[config.mk]
export PLATFORM = ihp-sg13g2
export DESIGN_NAME = uart_row_loader
export DESIGN_NICKNAME = d
export VERILOG_FILES = /design/src/rtl/display_pkg.sv /design/src/rtl/uart_row_loader_timeout_counter.sv /design/src/rtl/uart_row_loader.sv
export SDC_FILE = /design/constraint.sdc
export NUM_CORES = 1
export LEC_CHECK = 0
export BUFFER_PORTS_ARGS = -buffer_cell sg13g2_buf_2
export CAP_MARGIN = 30
export CORE_MARGIN = 24
export CORE_UTILIZATION = 55
export CTS_CLUSTER_DIAMETER = 60
export DETAILED_ROUTE_END_ITERATION = 8
export PLACE_DENSITY = 0.78
export REMOVE_ABC_BUFFERS = 1
export SYNTH_ARGS = -nofsm -noshare
export SYNTH_HDL_FRONTEND = slang
export SYNTH_SLANG_ARGS = --single-unit
export TNS_END_PERCENT = 50
[constraint.sdc]
create_clock -name clk_in -period 1.7 [get_ports clk_in]
set_clock_uncertainty 0.05 [all_clocks]
set_input_delay 0.17 -clock clk_in [delete_from_list [all_inputs] [get_ports clk_in]]
set_output_delay 0.17 -clock clk_in [all_outputs]
set_load 0.05 [all_outputs]
[src/rtl/display_pkg.sv]
// Shared framebuffer geometry, row-loader command byte and loader state encoding.
// Used by the UART row loader, the framebuffer and the row scanner.
package display_pkg;

  localparam int FB_ROW_BYTES       = 256;
  localparam int FB_ROW_BYTES_WIDTH = 8;
  localparam int FB_ROWS            = 16;
  localparam int FB_ROW_ADDR_WIDTH  = 4;
  localparam int FB_ADDR_WIDTH      = FB_ROW_ADDR_WIDTH + FB_ROW_BYTES_WIDTH;

  localparam logic [7:0] LOADER_CMD_LOAD      = 8'h4C;
  localparam int         LOADER_TIMEOUT_TICKS = 10000;
  localparam int         LOADER_TIMEOUT_WIDTH = 20;

  typedef enum logic [2:0] {
    LD_IDLE,
    LD_ROW,
    LD_DATA,
    LD_DISCARD,
    LD_CSUM
  } loader_state_t;

endpackage

[src/rtl/uart_row_loader_timeout_counter.sv]
// Inactivity counter: clears on 'clear' or when not running; tc is high for one cycle at TICKS-1.
// Latency: tc is combinational from the count register; no backpressure.
module timeout_counter #(
  parameter int WIDTH = 20,
  parameter int TICKS = 10000
) (
  input  logic clk_in,
  input  logic reset,
  input  logic run,
  input  logic clear,
  output logic tc
);

  localparam logic [WIDTH-1:0] LAST = WIDTH'(TICKS - 1);

  logic [WIDTH-1:0] count_q, count_d;

  // A clear in the terminal cycle suppresses the expiry.
  assign tc = run && !clear && (count_q == LAST);

  always_comb begin
    count_d = count_q + WIDTH'(1);
    if (!run || clear || tc) begin
      count_d = '0;
    end
  end

  always_ff @(posedge clk_in or negedge reset) begin
    if (!reset) begin
      count_q <= '0;
    end else begin
      count_q <= count_d;
    end
  end

endmodule

[src/rtl/uart_row_loader.sv]
// Parses 'L', row, ROW_BYTES payload, XOR checksum from UART bytes into framebuffer writes.
// Latency: one cycle from rx_valid to wr_en/row_done; no backpressure, a byte is accepted every cycle.
module uart_row_loader
  import display_pkg::*;
#(
  parameter int         ROW_BYTES       = FB_ROW_BYTES,
  parameter int         ROW_BYTES_WIDTH = FB_ROW_BYTES_WIDTH,
  parameter int         ROWS            = FB_ROWS,
  parameter int         ROW_ADDR_WIDTH  = FB_ROW_ADDR_WIDTH,
  parameter logic [7:0] CMD_LOAD        = LOADER_CMD_LOAD,
  parameter int         TIMEOUT_TICKS   = LOADER_TIMEOUT_TICKS,
  parameter int         TIMEOUT_WIDTH   = LOADER_TIMEOUT_WIDTH
) (
  input  logic                                      clk_in,
  input  logic                                      reset,
  input  logic [7:0]                                rx_data,
  input  logic                                      rx_valid,
  output logic [ROW_ADDR_WIDTH+ROW_BYTES_WIDTH-1:0] wr_addr,
  output logic [7:0]                                wr_data,
  output logic                                      wr_en,
  output logic                                      row_done,
  output logic [ROW_ADDR_WIDTH-1:0]                 row_addr_out,
  output logic                                      csum_ok,
  output logic                                      frame_error,
  output logic                                      busy
);

  localparam int                         AW        = ROW_ADDR_WIDTH + ROW_BYTES_WIDTH;
  localparam logic [ROW_BYTES_WIDTH-1:0] IDX_LAST  = ROW_BYTES_WIDTH'(ROW_BYTES - 1);
  localparam logic [8:0]                 ROW_LIMIT = 9'(ROWS);

  loader_state_t             state_q, state_d;
  logic [ROW_ADDR_WIDTH-1:0] row_q, row_d;
  logic [ROW_BYTES_WIDTH-1:0] idx_q, idx_d;
  logic [7:0]                csum_q, csum_d;
  logic                      discard_q, discard_d;
  logic                      wr_en_q, wr_en_d;
  logic [AW-1:0]             wr_addr_q, wr_addr_d;
  logic [7:0]                wr_data_q, wr_data_d;
  logic                      row_done_q, row_done_d;
  logic [ROW_ADDR_WIDTH-1:0] row_addr_out_q, row_addr_out_d;
  logic                      csum_ok_q, csum_ok_d;
  logic                      frame_error_q, frame_error_d;
  logic                      busy_q, busy_d;

  logic tmo_run;
  logic tmo_tc;

  assign tmo_run = (state_q != LD_IDLE);

  timeout_counter #(
    .WIDTH (TIMEOUT_WIDTH),
    .TICKS (TIMEOUT_TICKS)
  ) u_timeout (
    .clk_in (clk_in),
    .reset  (reset),
    .run    (tmo_run),
    .clear  (rx_valid),
    .tc     (tmo_tc)
  );

  always_comb begin
    state_d        = state_q;
    row_d          = row_q;
    idx_d          = idx_q;
    csum_d         = csum_q;
    discard_d      = discard_q;
    wr_en_d        = 1'b0;
    wr_addr_d      = wr_addr_q;
    wr_data_d      = wr_data_q;
    row_done_d     = 1'b0;
    row_addr_out_d = row_addr_out_q;
    csum_ok_d      = csum_ok_q;
    frame_error_d  = 1'b0;

    case (state_q)
      LD_IDLE: begin
        if (rx_valid && (rx_data == CMD_LOAD)) begin
          csum_d  = 8'h00;
          state_d = LD_ROW;
        end
      end
      LD_ROW: begin
        if (rx_valid) begin
          idx_d = '0;
          if ({1'b0, rx_data} < ROW_LIMIT) begin
            row_d     = rx_data[ROW_ADDR_WIDTH-1:0];
            discard_d = 1'b0;
            state_d   = LD_DATA;
          end else begin
            frame_error_d = 1'b1;
            discard_d     = 1'b1;
            state_d       = LD_DISCARD;
          end
        end
      end
      LD_DATA: begin
        if (rx_valid) begin
          wr_en_d   = 1'b1;
          wr_addr_d = {row_q, idx_q};
          wr_data_d = rx_data;
          csum_d    = csum_q ^ rx_data;
          idx_d     = idx_q + ROW_BYTES_WIDTH'(1);
          if (idx_q == IDX_LAST) begin
            state_d = LD_CSUM;
          end
        end
      end
      LD_DISCARD: begin
        // Swallow a full payload so the next 'L' lands on a real frame boundary.
        if (rx_valid) begin
          idx_d = idx_q + ROW_BYTES_WIDTH'(1);
          if (idx_q == IDX_LAST) begin
            state_d = LD_CSUM;
          end
        end
      end
      LD_CSUM: begin
        if (rx_valid) begin
          state_d = LD_IDLE;
          if (discard_q) begin
            csum_ok_d = 1'b0;
          end else begin
            row_done_d     = 1'b1;
            csum_ok_d      = (csum_q == rx_data);
            row_addr_out_d = row_q;
          end
        end
      end
      default: begin
        state_d = LD_IDLE;
      end
    endcase

    if (tmo_tc) begin
      frame_error_d = 1'b1;
      state_d       = LD_IDLE;
    end

    busy_d = (state_d != LD_IDLE);
  end

  always_ff @(posedge clk_in or negedge reset) begin
    if (!reset) begin
      state_q        <= LD_IDLE;
      row_q          <= '0;
      idx_q          <= '0;
      csum_q         <= 8'h00;
      discard_q      <= 1'b0;
      wr_en_q        <= 1'b0;
      wr_addr_q      <= '0;
      wr_data_q      <= 8'h00;
      row_done_q     <= 1'b0;
      row_addr_out_q <= '0;
      csum_ok_q      <= 1'b0;
      frame_error_q  <= 1'b0;
      busy_q         <= 1'b0;
    end else begin
      state_q        <= state_d;
      row_q          <= row_d;
      idx_q          <= idx_d;
      csum_q         <= csum_d;
      discard_q      <= discard_d;
      wr_en_q        <= wr_en_d;
      wr_addr_q      <= wr_addr_d;
      wr_data_q      <= wr_data_d;
      row_done_q     <= row_done_d;
      row_addr_out_q <= row_addr_out_d;
      csum_ok_q      <= csum_ok_d;
      frame_error_q  <= frame_error_d;
      busy_q         <= busy_d;
    end
  end

  assign wr_en        = wr_en_q;
  assign wr_addr      = wr_addr_q;
  assign wr_data      = wr_data_q;
  assign row_done     = row_done_q;
  assign row_addr_out = row_addr_out_q;
  assign csum_ok      = csum_ok_q;
  assign frame_error  = frame_error_q;
  assign busy         = busy_q;

endmodule

[ihp-sg13g2_excerpts/config.mk]
# From ihp-sg13g2/config.mk (excerpt)
# A value set with ?= is a default, which the design's own settings replace.
export DONT_USE_CELLS += \
sg13g2_lgcp_1 \
sg13g2_sighold \
sg13g2_slgcp_1 \
sg13g2_dfrbp_2
export MIN_ROUTING_LAYER    ?= Metal2
export MAX_ROUTING_LAYER    ?= Metal5
[ihp-sg13g2_excerpts/tech.lef]
# From ihp-sg13g2/lef/sg13g2_tech.lef (excerpt)
LAYER Metal1
  TYPE ROUTING ;
  DIRECTION HORIZONTAL ;
  PITCH 0.42 ;
  WIDTH 0.16 ;
END Metal1
LAYER Metal2
  TYPE ROUTING ;
  DIRECTION VERTICAL ;
  PITCH 0.48 ;
  WIDTH 0.20 ;
END Metal2
LAYER Metal3
  TYPE ROUTING ;
  DIRECTION HORIZONTAL ;
  PITCH 0.42 ;
  WIDTH 0.20 ;
END Metal3
LAYER Metal4
  TYPE ROUTING ;
  DIRECTION VERTICAL ;
  PITCH 0.48 ;
  WIDTH 0.20 ;
END Metal4
LAYER Metal5
  TYPE ROUTING ;
  DIRECTION HORIZONTAL ;
  PITCH 0.42 ;
  WIDTH 0.20 ;
END Metal5
# From ihp-sg13g2/lef/sg13g2_stdcell.lef (excerpt)
SITE CoreSite
  CLASS CORE ;
  SIZE 0.48 BY 3.78 ;
END CoreSite
[ihp-sg13g2_excerpts/setRC.tcl]
# From ihp-sg13g2/setRC.tcl (excerpt)
# Resistance in kohm and capacitance in pF, per um of wire. Final timing uses extracted values instead.
set_layer_rc -layer Metal2 -resistance 2.53519E-03 -capacitance 1.69121E-04
set_layer_rc -layer Metal3 -resistance 1.54329E-03 -capacitance 1.82832E-04
set_layer_rc -layer Metal4 -resistance 6.31424E-04 -capacitance 1.66454E-04
set_layer_rc -layer Metal5 -resistance 6.84051E-04 -capacitance 8.57431E-05
set_wire_rc -signal -resistance 2.07259E-03 -capacitance 1.73072E-04
set_wire_rc -clock -resistance 2.48603E-03 -capacitance 1.44812E-04
[ihp-sg13g2_excerpts/cells.lib]
/* Excerpt of the cell library that the flow read, with its values unchanged. Cells: for some kinds
   of gate, the type with the most instances after synthesis. Some cells of the worst setup path
   after layout are included. Delay tables are given for some arcs of that path. Further tables are
   examples, with their first few index points only. Everything else is left out. */
/* ihp-sg13g2/lib/sg13g2_stdcell_typ_1p20V_25C.lib */
library (sg13g2_stdcell_typ_1p20V_25C) {
  delay_model : table_lookup;
  capacitive_load_unit (1,pf);
  leakage_power_unit : "1pW";
  time_unit : "1ns";
  voltage_unit : "1V";
  nom_temperature : 25;
  nom_voltage : 1.2;
  operating_conditions (sg13g2_stdcell_typ_1p20V_25C) {
    process : 1;
    temperature : 25;
    voltage : 1.2;
  }
  power_lut_template (POWER_7x7ds1) {
    variable_1 : input_transition_time;
    variable_2 : total_output_net_capacitance;
  }
  lu_table_template (TIMING_DELAY_7x7ds1) {
    variable_1 : input_net_transition;
    variable_2 : total_output_net_capacitance;
  }
  power_lut_template (passive_POWER_7x1ds1) {
    variable_1 : input_transition_time;
  }
  cell (sg13g2_dfrbpq_1) {
    area : 48.9888;
    cell_leakage_power : 510.516;
    pin (Q) {
      direction : "output";
      function : "IQ";
      timing () {
        related_pin : "CLK";
        timing_sense : non_unate;
        timing_type : rising_edge;
        cell_rise (TIMING_DELAY_7x7ds1) {
          index_1 ("0.0186, 0.0966, 0.174, 0.3294, 0.6408, 1.263, 2.5074");
          index_2 ("0.001, 0.0234, 0.039, 0.0648, 0.108, 0.18, 0.3");
          values ( \
            "0.156312, 0.221556, 0.264872, 0.336742, 0.456284, 0.655461, 0.98727", \
            "0.193883, 0.259702, 0.303134, 0.374646, 0.494267, 0.693571, 1.02603", \
            "0.219552, 0.28525, 0.328671, 0.400172, 0.519756, 0.718981, 1.05283", \
            "0.258003, 0.323679, 0.367198, 0.438686, 0.558207, 0.75734, 1.0894", \
            "0.313349, 0.378983, 0.422406, 0.494019, 0.613563, 0.812697, 1.14462", \
            "0.389671, 0.455303, 0.498808, 0.570266, 0.689911, 0.889149, 1.22102", \
            "0.492522, 0.55849, 0.601935, 0.673454, 0.793027, 0.992345, 1.32417" \
          );
        }
      }
    }
    pin (CLK) {
      direction : "input";
      capacitance : 0.00276968;
      rise_capacitance : 0.00296935;
      fall_capacitance : 0.00253673;
      internal_power () {
        rise_power (passive_POWER_7x1ds1) {
          index_1 ("0.0186, 0.0966, 0.174");
          values ( \
            "0.0110468, 0.0106605, 0.0106869" \
          );
        }
      }
    }
    pin (D) {
      direction : "input";
      capacitance : 0.00141962;
      rise_capacitance : 0.00140953;
      fall_capacitance : 0.00142972;
    }
    pin (RESET_B) {
      direction : "input";
      capacitance : 0.00508666;
      rise_capacitance : 0.00509659;
      fall_capacitance : 0.00507838;
    }
    ff (IQ,IQN) {
      clear : "RESET_B'";
      clocked_on : "CLK";
      next_state : "D";
    }
  }
  cell (sg13g2_inv_1) {
    area : 5.4432;
    cell_leakage_power : 63.0032;
    pin (Y) {
      direction : "output";
      function : "!(A)";
    }
    pin (A) {
      direction : "input";
      capacitance : 0.00286745;
      rise_capacitance : 0.0029192;
      fall_capacitance : 0.00281571;
    }
  }
  cell (sg13g2_mux2_1) {
    area : 18.144;
    cell_leakage_power : 246.339;
    pin (X) {
      direction : "output";
      function : "(!S*A0)+(S*A1)";
      internal_power () {
        related_pin : "S";
        rise_power (POWER_7x7ds1) {
          index_1 ("0.0186, 0.0966");
          index_2 ("0.001, 0.0234");
          values ( \
            "0.00907677, 0.00945737", \
            "0.00898543, 0.00934673" \
          );
        }
      }
    }
    pin (A0) {
      direction : "input";
      capacitance : 0.00278055;
      rise_capacitance : 0.00282301;
      fall_capacitance : 0.00273808;
    }
    pin (A1) {
      direction : "input";
      capacitance : 0.00288461;
      rise_capacitance : 0.0029269;
      fall_capacitance : 0.00284232;
    }
    pin (S) {
      direction : "input";
      capacitance : 0.00505031;
      rise_capacitance : 0.00509659;
      fall_capacitance : 0.00500403;
    }
  }
  cell (sg13g2_nor2_1) {
    area : 7.2576;
    cell_leakage_power : 82.9235;
    pin (Y) {
      direction : "output";
      function : "!(A+B)";
      timing () {
        related_pin : "A";
        timing_sense : negative_unate;
        timing_type : combinational;
        cell_fall (TIMING_DELAY_7x7ds1) {
          index_1 ("0.0186, 0.0966, 0.174, 0.3294, 0.6408, 1.263, 2.5074");
          index_2 ("0.001, 0.0234, 0.039, 0.0648, 0.108, 0.18, 0.3");
          values ( \
            "0.025147, 0.0766595, 0.111257, 0.168277, 0.263659, 0.422567, 0.687349", \
            "0.0514367, 0.123247, 0.160424, 0.218452, 0.313842, 0.472716, 0.7375", \
            "0.0665129, 0.158645, 0.202051, 0.265063, 0.362905, 0.521918, 0.786488", \
            "0.0866908, 0.21205, 0.267323, 0.343777, 0.45335, 0.618683, 0.883989", \
            "0.113926, 0.290583, 0.365769, 0.466, 0.602317, 0.793894, 1.07699", \
            "0.148626, 0.400171, 0.507214, 0.64446, 0.829718, 1.07396, 1.41199", \
            "0.191444, 0.541828, 0.697173, 0.897456, 1.15292, 1.49153, 1.93182" \
          );
        }
      }
    }
    pin (A) {
      direction : "input";
      capacitance : 0.00304068;
      rise_capacitance : 0.00301218;
      fall_capacitance : 0.00306918;
    }
    pin (B) {
      direction : "input";
      capacitance : 0.00291906;
      rise_capacitance : 0.00299277;
      fall_capacitance : 0.00284534;
    }
  }
  cell (sg13g2_o21ai_1) {
    area : 9.072;
    cell_leakage_power : 126.64;
    pin (Y) {
      direction : "output";
      function : "!((A1+A2)*B1)";
    }
    pin (A1) {
      direction : "input";
      capacitance : 0.00337155;
      rise_capacitance : 0.00346418;
      fall_capacitance : 0.00327892;
    }
    pin (A2) {
      direction : "input";
      capacitance : 0.0033406;
      rise_capacitance : 0.00352754;
      fall_capacitance : 0.00315366;
    }
    pin (B1) {
      direction : "input";
      capacitance : 0.00320963;
      rise_capacitance : 0.00329962;
      fall_capacitance : 0.00311964;
    }
  }
}
Cells and area after synthesis, for the excerpt's cell types
{"cell_type": "dfrbpq_1", "n": 73, "total_area_um2": 3576.2}
{"cell_type": "o21ai_1", "n": 29, "total_area_um2": 263.1}
{"cell_type": "mux2_1", "n": 26, "total_area_um2": 471.7}
{"cell_type": "nor2_1", "n": 25, "total_area_um2": 181.4}
{"cell_type": "inv_1", "n": 24, "total_area_um2": 130.6}
{"cell_type": "types not in the excerpt (25)", "n": 159, "total_area_um2": 1709.1}
{"cell_type": "total", "n": 336, "total_area_um2": 6332.2}

Cell delays on the worst setup path of the routed design
Extracted parasitics: loads include the wires, and delays are computed at the effective capacitance, not at the whole load.
{"block": "layout_launch", "path_kind": "reg2reg", "launch_clock_arrival_ns": 0.3284}
{"cell_type": "dfrbpq_1", "pins": "CLK->Q", "edges": "rise->rise", "input_wire_delay_ns": 0.0000, "input_slew_ns": 0.0332, "load_pF": 0.0237, "arc_delay_ns": 0.2294}
{"cell_type": "nand3_1", "pins": "B->Y", "edges": "rise->fall", "input_wire_delay_ns": 0.0001, "input_slew_ns": 0.1021, "load_pF": 0.0212, "arc_delay_ns": 0.2110}
{"cell_type": "or4_1", "pins": "A->X", "edges": "fall->fall", "input_wire_delay_ns": 0.0002, "input_slew_ns": 0.1965, "load_pF": 0.0130, "arc_delay_ns": 0.2822}
{"cell_type": "o21ai_1", "pins": "A2->Y", "edges": "fall->rise", "input_wire_delay_ns": 0.0001, "input_slew_ns": 0.0739, "load_pF": 0.0201, "arc_delay_ns": 0.2177}
{"cell_type": "buf_1", "pins": "A->X", "edges": "rise->rise", "input_wire_delay_ns": 0.0003, "input_slew_ns": 0.2302, "load_pF": 0.0326, "arc_delay_ns": 0.2075}
{"cell_type": "nor2_1", "pins": "A->Y", "edges": "rise->fall", "input_wire_delay_ns": 0.0004, "input_slew_ns": 0.1392, "load_pF": 0.0036, "arc_delay_ns": 0.0694}
{"block": "layout_capture", "t_arrival_ns": 1.5468, "required_time_ns": 1.8598, "path_slack_ns": 0.3130}

==> reports/summary.txt <==
FINISH
-------------------------------------------------------------------------------------------
Number of nets in the finished design ........................................          425
Share of cells above drive strength 1 ........................................       14.56%
Leading cell types in the layout, fill and taps excluded ..................... sg13g2_dfrbpq_1 (73), sg13g2_buf_2 (42), sg13g2_inv_1 (31)
Inserted Diodes ..............................................................            0
Area growth from synthesis to layout .........................................       15.33%
Most common cell after layout, fill and taps aside ........................... sg13g2_dfrbpq_1
Fill cell instance count of the final layout .................................          501

TIMING
-------------------------------------------------------------------------------------------
Final Hold Fails .............................................................            0
Period Utilization, post-route ...............................................       81.59%
Final setup fails ............................................................            0
Pins Over Slew Limit .........................................................            0
Setup repair after global routing missed its margin ..........................           no
Final worst-path setup slack .................................................     313.0 ps
Post-layout min period .......................................................      1387 ps
Slew at the pin closest to its max-slew limit ................................     355.2 ps
Slew Limit Headroom ..........................................................       85.83%
Pins over their fanout limit .................................................            1
Max frequency ................................................................    721.0 MHz
Setup TNS ....................................................................         0 ps

CLOCK TREE
-------------------------------------------------------------------------------------------
Register clock-pin slew on the reported worst setup and hold paths ...........        30 ps
# clock sinks ................................................................           73
TritonCTS clock tree .........................................................         done
Clock insertion delay at the later pin of the skew report ....................       330 ps
Number of levels in the clock H-tree .........................................            4
Clock Path Buffers ...........................................................            2
Inserted Clock Buffers .......................................................           17
Root buffer cell ............................................................. sg13g2_buf_4

SYNTHESIS
-------------------------------------------------------------------------------------------
Most area-consuming cells after synthesis .................................... sg13g2_dfrbpq_1 (56%), sg13g2_mux2_1 (7.4%), sg13g2_o21ai_1 (4.2%)
Yosys top cell by area ....................................................... sg13g2_dfrbpq_1
Dominant synthesized flop cell ............................................... sg13g2_dfrbpq_1
Mean instance size in the synthesized netlist ................................   18.85 um^2
Cell area after technology mapping ...........................................    6332 um^2
Register bit total from synthesis ............................................           73
Yosys top cell area share ....................................................       56.48%
Cells after synthesis ........................................................          336
Cell variety after synth .....................................................           30
Seq/Total Area, Yosys ........................................................       56.48%
Count of yosys warnings during synthesis .....................................            1

GLOBAL ROUTING
-------------------------------------------------------------------------------------------
Largest net degree at the start of global routing ............................           17
Most crowded layer after global routing ......................................       Metal2
Metal3 track demand over resource in global routing ..........................       9.266%
Remaining Overflow, GRT ......................................................            0
Global routing usage on Metal2 ...............................................       16.14%
Wire length of the first global-routing pass .................................     16830 um
Aggregate global-route resource usage ........................................       6.156%
GR Layer Usage Metal4 ........................................................           0%
Antenna violations before repair .............................................            0
Via count of the first global-routing pass ...................................         2704

SETUP PATH
-------------------------------------------------------------------------------------------
Worst endpoint required time .................................................      1860 ps
Worst setup SP type ..........................................................         flop
Critical path startpoint ..................................................... u_timeout.count_q[9]
Crit path DAT ................................................................      1550 ps
Worst Reg-to-Reg Cells .......................................................            5
Type of the worst setup path .................................................   reg -> reg
Critical R2R Launch .......................................................... u_timeout.count_q[9]
Critical path's slowest cell ................................................. sg13g2_or4_1
Setup slack, reg-to-reg ......................................................       310 ps
Endpoint of the worst register-to-register path .............................. u_timeout.count_q[10]
CP endpoint kind .............................................................         flop
Largest fanout on the critical path ..........................................            8
CP cell instances ............................................................ nand3_1, or4_1, o21ai_1, buf_1, nor2_1
Worst path max stage delay ...................................................       280 ps

HOLD PATH
-------------------------------------------------------------------------------------------
Startpoint of the lowest-slack hold path .....................................   rx_data[5]
Min-Delay Endpoint ...........................................................    csum_q[5]
Worst Hold Depth .............................................................            3
Tightest Hold Check Type .....................................................    in -> reg

POWER
-------------------------------------------------------------------------------------------
Largest vdd supply drop ......................................................   0.006820 V
Static power due to leakage ..................................................     272.2 nW
Power density over the cells ................................................. 774.0 nW/um^2

DIE
-------------------------------------------------------------------------------------------
Io pins ......................................................................           40
Number of well taps ..........................................................            0
Die Y ........................................................................     155.3 um
Core outline area ............................................................   10920 um^2
Number of core rows ..........................................................           27
Initial standard-cell utilization of the core ................................       57.96%
Die span in x ................................................................     155.3 um
Total Die Area ...............................................................   24120 um^2

FLOW RUN
-------------------------------------------------------------------------------------------
Count of max-cap constraint violations .......................................            0

ROUTING
-------------------------------------------------------------------------------------------
Post-Route WL ................................................................     10430 um
Remaining antenna violation count ............................................            0
Number of design-rule violations left by the first detailed-router iteration .          200
Remaining design rule violation count ........................................            0
Routed length per placed instance ............................................     24.90 um
Number of detailed-route iterations in the first pass ........................            4
Average via count per standard cell ..........................................        6.341
Via total after detailed routing .............................................         2657

PLACEMENT
-------------------------------------------------------------------------------------------
Post-placement worst setup slack .............................................     318.1 ps
Port-buffer cells ............................................................           39
Routability cong. ............................................................       0.5079
Estimated wirelength of the detail-placed design .............................      7686 um

RUN STATUS
-------------------------------------------------------------------------------------------
Violations in the final reports .............................................. fanout limit
Outcome ...................................................................... complete, but fails checks

[Yosys cell counts (6+ instances only)]
master	instances
sg13g2_xnor2_1	14
sg13g2_nand2b_1	6
sg13g2_mux2_1	26
sg13g2_nor2_1	25
sg13g2_dfrbpq_1	73
sg13g2_xor2_1	8
sg13g2_nand3_1	20
sg13g2_buf_1	10
sg13g2_a221oi_1	8
sg13g2_a21oi_1	14
sg13g2_nor3_1	7
sg13g2_or3_1	6
sg13g2_nand2_1	18
sg13g2_o21ai_1	29
sg13g2_inv_1	24
sg13g2_nor4_1	7
sg13g2_nand4_1	10
[stage by stage]
stage | power (mW) | instances | hold slack [ps] | util, % | instance area, um^2
after global routing | 5.912 | 419 | 7.494 | 66.85 | 7303
after CTS | 5.685 | 417 | 3.672 | 66.55 | 7270
after global placement | 4.458 | 389 | 232.5 | 62.02 | 6775
after floorplan | 4.077 | 323 | 217.0 | - | 6213
final | 5.652 | 419 | 26.35 | 66.85 | 7303
after detailed placement | 4.502 | 389 | 238.5 | 62.02 | 6775
[worst max path at each step]
stage / end / slack, ps / cells past startpoint
floorplan: wr_addr[0] / 80 / 3
global placement: u_timeout.count_q[18] / 380 / 5
detailed placement: u_timeout.count_q[17] / 320 / 5
CTS: u_timeout.count_q[10] / 310 / 5
global route: u_timeout.count_q[17] / 190 / 5
finish: u_timeout.count_q[10] / 310 / 5
[cell type report]
class	count	area (um^2)	share of cell area (%)
Clock buffer	17	391.9	5.366
Clock inverter	7	38.10	0.5217
Inverter	24	130.6	1.789
Multi-Input combinational cell	226	2506	34.31
Sequential cell	73	3576	48.97
Timing Repair Buffer	72	660.4	9.043
[critical path: cells and delay by family (launching register included)]
family / cells / cell delay, ps
compound gates: 1 / 220
buf+inv: 1 / 210
simple gates: 3 / 560
flops: 1 / 230
[flip-flops by register name, summed over array words and instances, names as in the netlist]
signal,cells
csum_q,8
row_q,4
u_timeout.count_q,20
wr_en,1
busy,1
state_q,3
csum_ok,1
idx_q,8
row_done,1
wr_addr,12
frame_error,1
row_addr_out,4
discard_q,1
wr_data,8
[cell families after synthesis]
group                  count (synthesis)  synth area share [%]
buffers and inverters                 37                 3.954
XOR/XNOR                              22                 5.043
AND/OR/NAND/NOR                      122                 18.14
multiplexers                          26                 7.450
AO/OA/AOI/OAI                         56                 8.939
flip-flops                            73                 56.48
[power by group]
part	internal [mW]	total, mW	switching (mW)
registers	2.93	3.15	0.212
logic	0.513	1.34	0.825
clock network	0.720	1.17	0.447
total	4.17	5.65	1.48
[per-layer routing]
metal	up-vias	wire length, um
Metal4	0	460
Metal5	-	0
Metal1	1404	-
Metal2	1171	5538
Metal3	82	4433
[what timing repair did]
action / in CTS / in global routing
resized for setup: 0 / 0
hold buffers: 4 / 2
hold endpoints to repair: 4 / 3
setup buffers: 0 / 0
No activity file was read; power rests on OpenSTA's default activity.
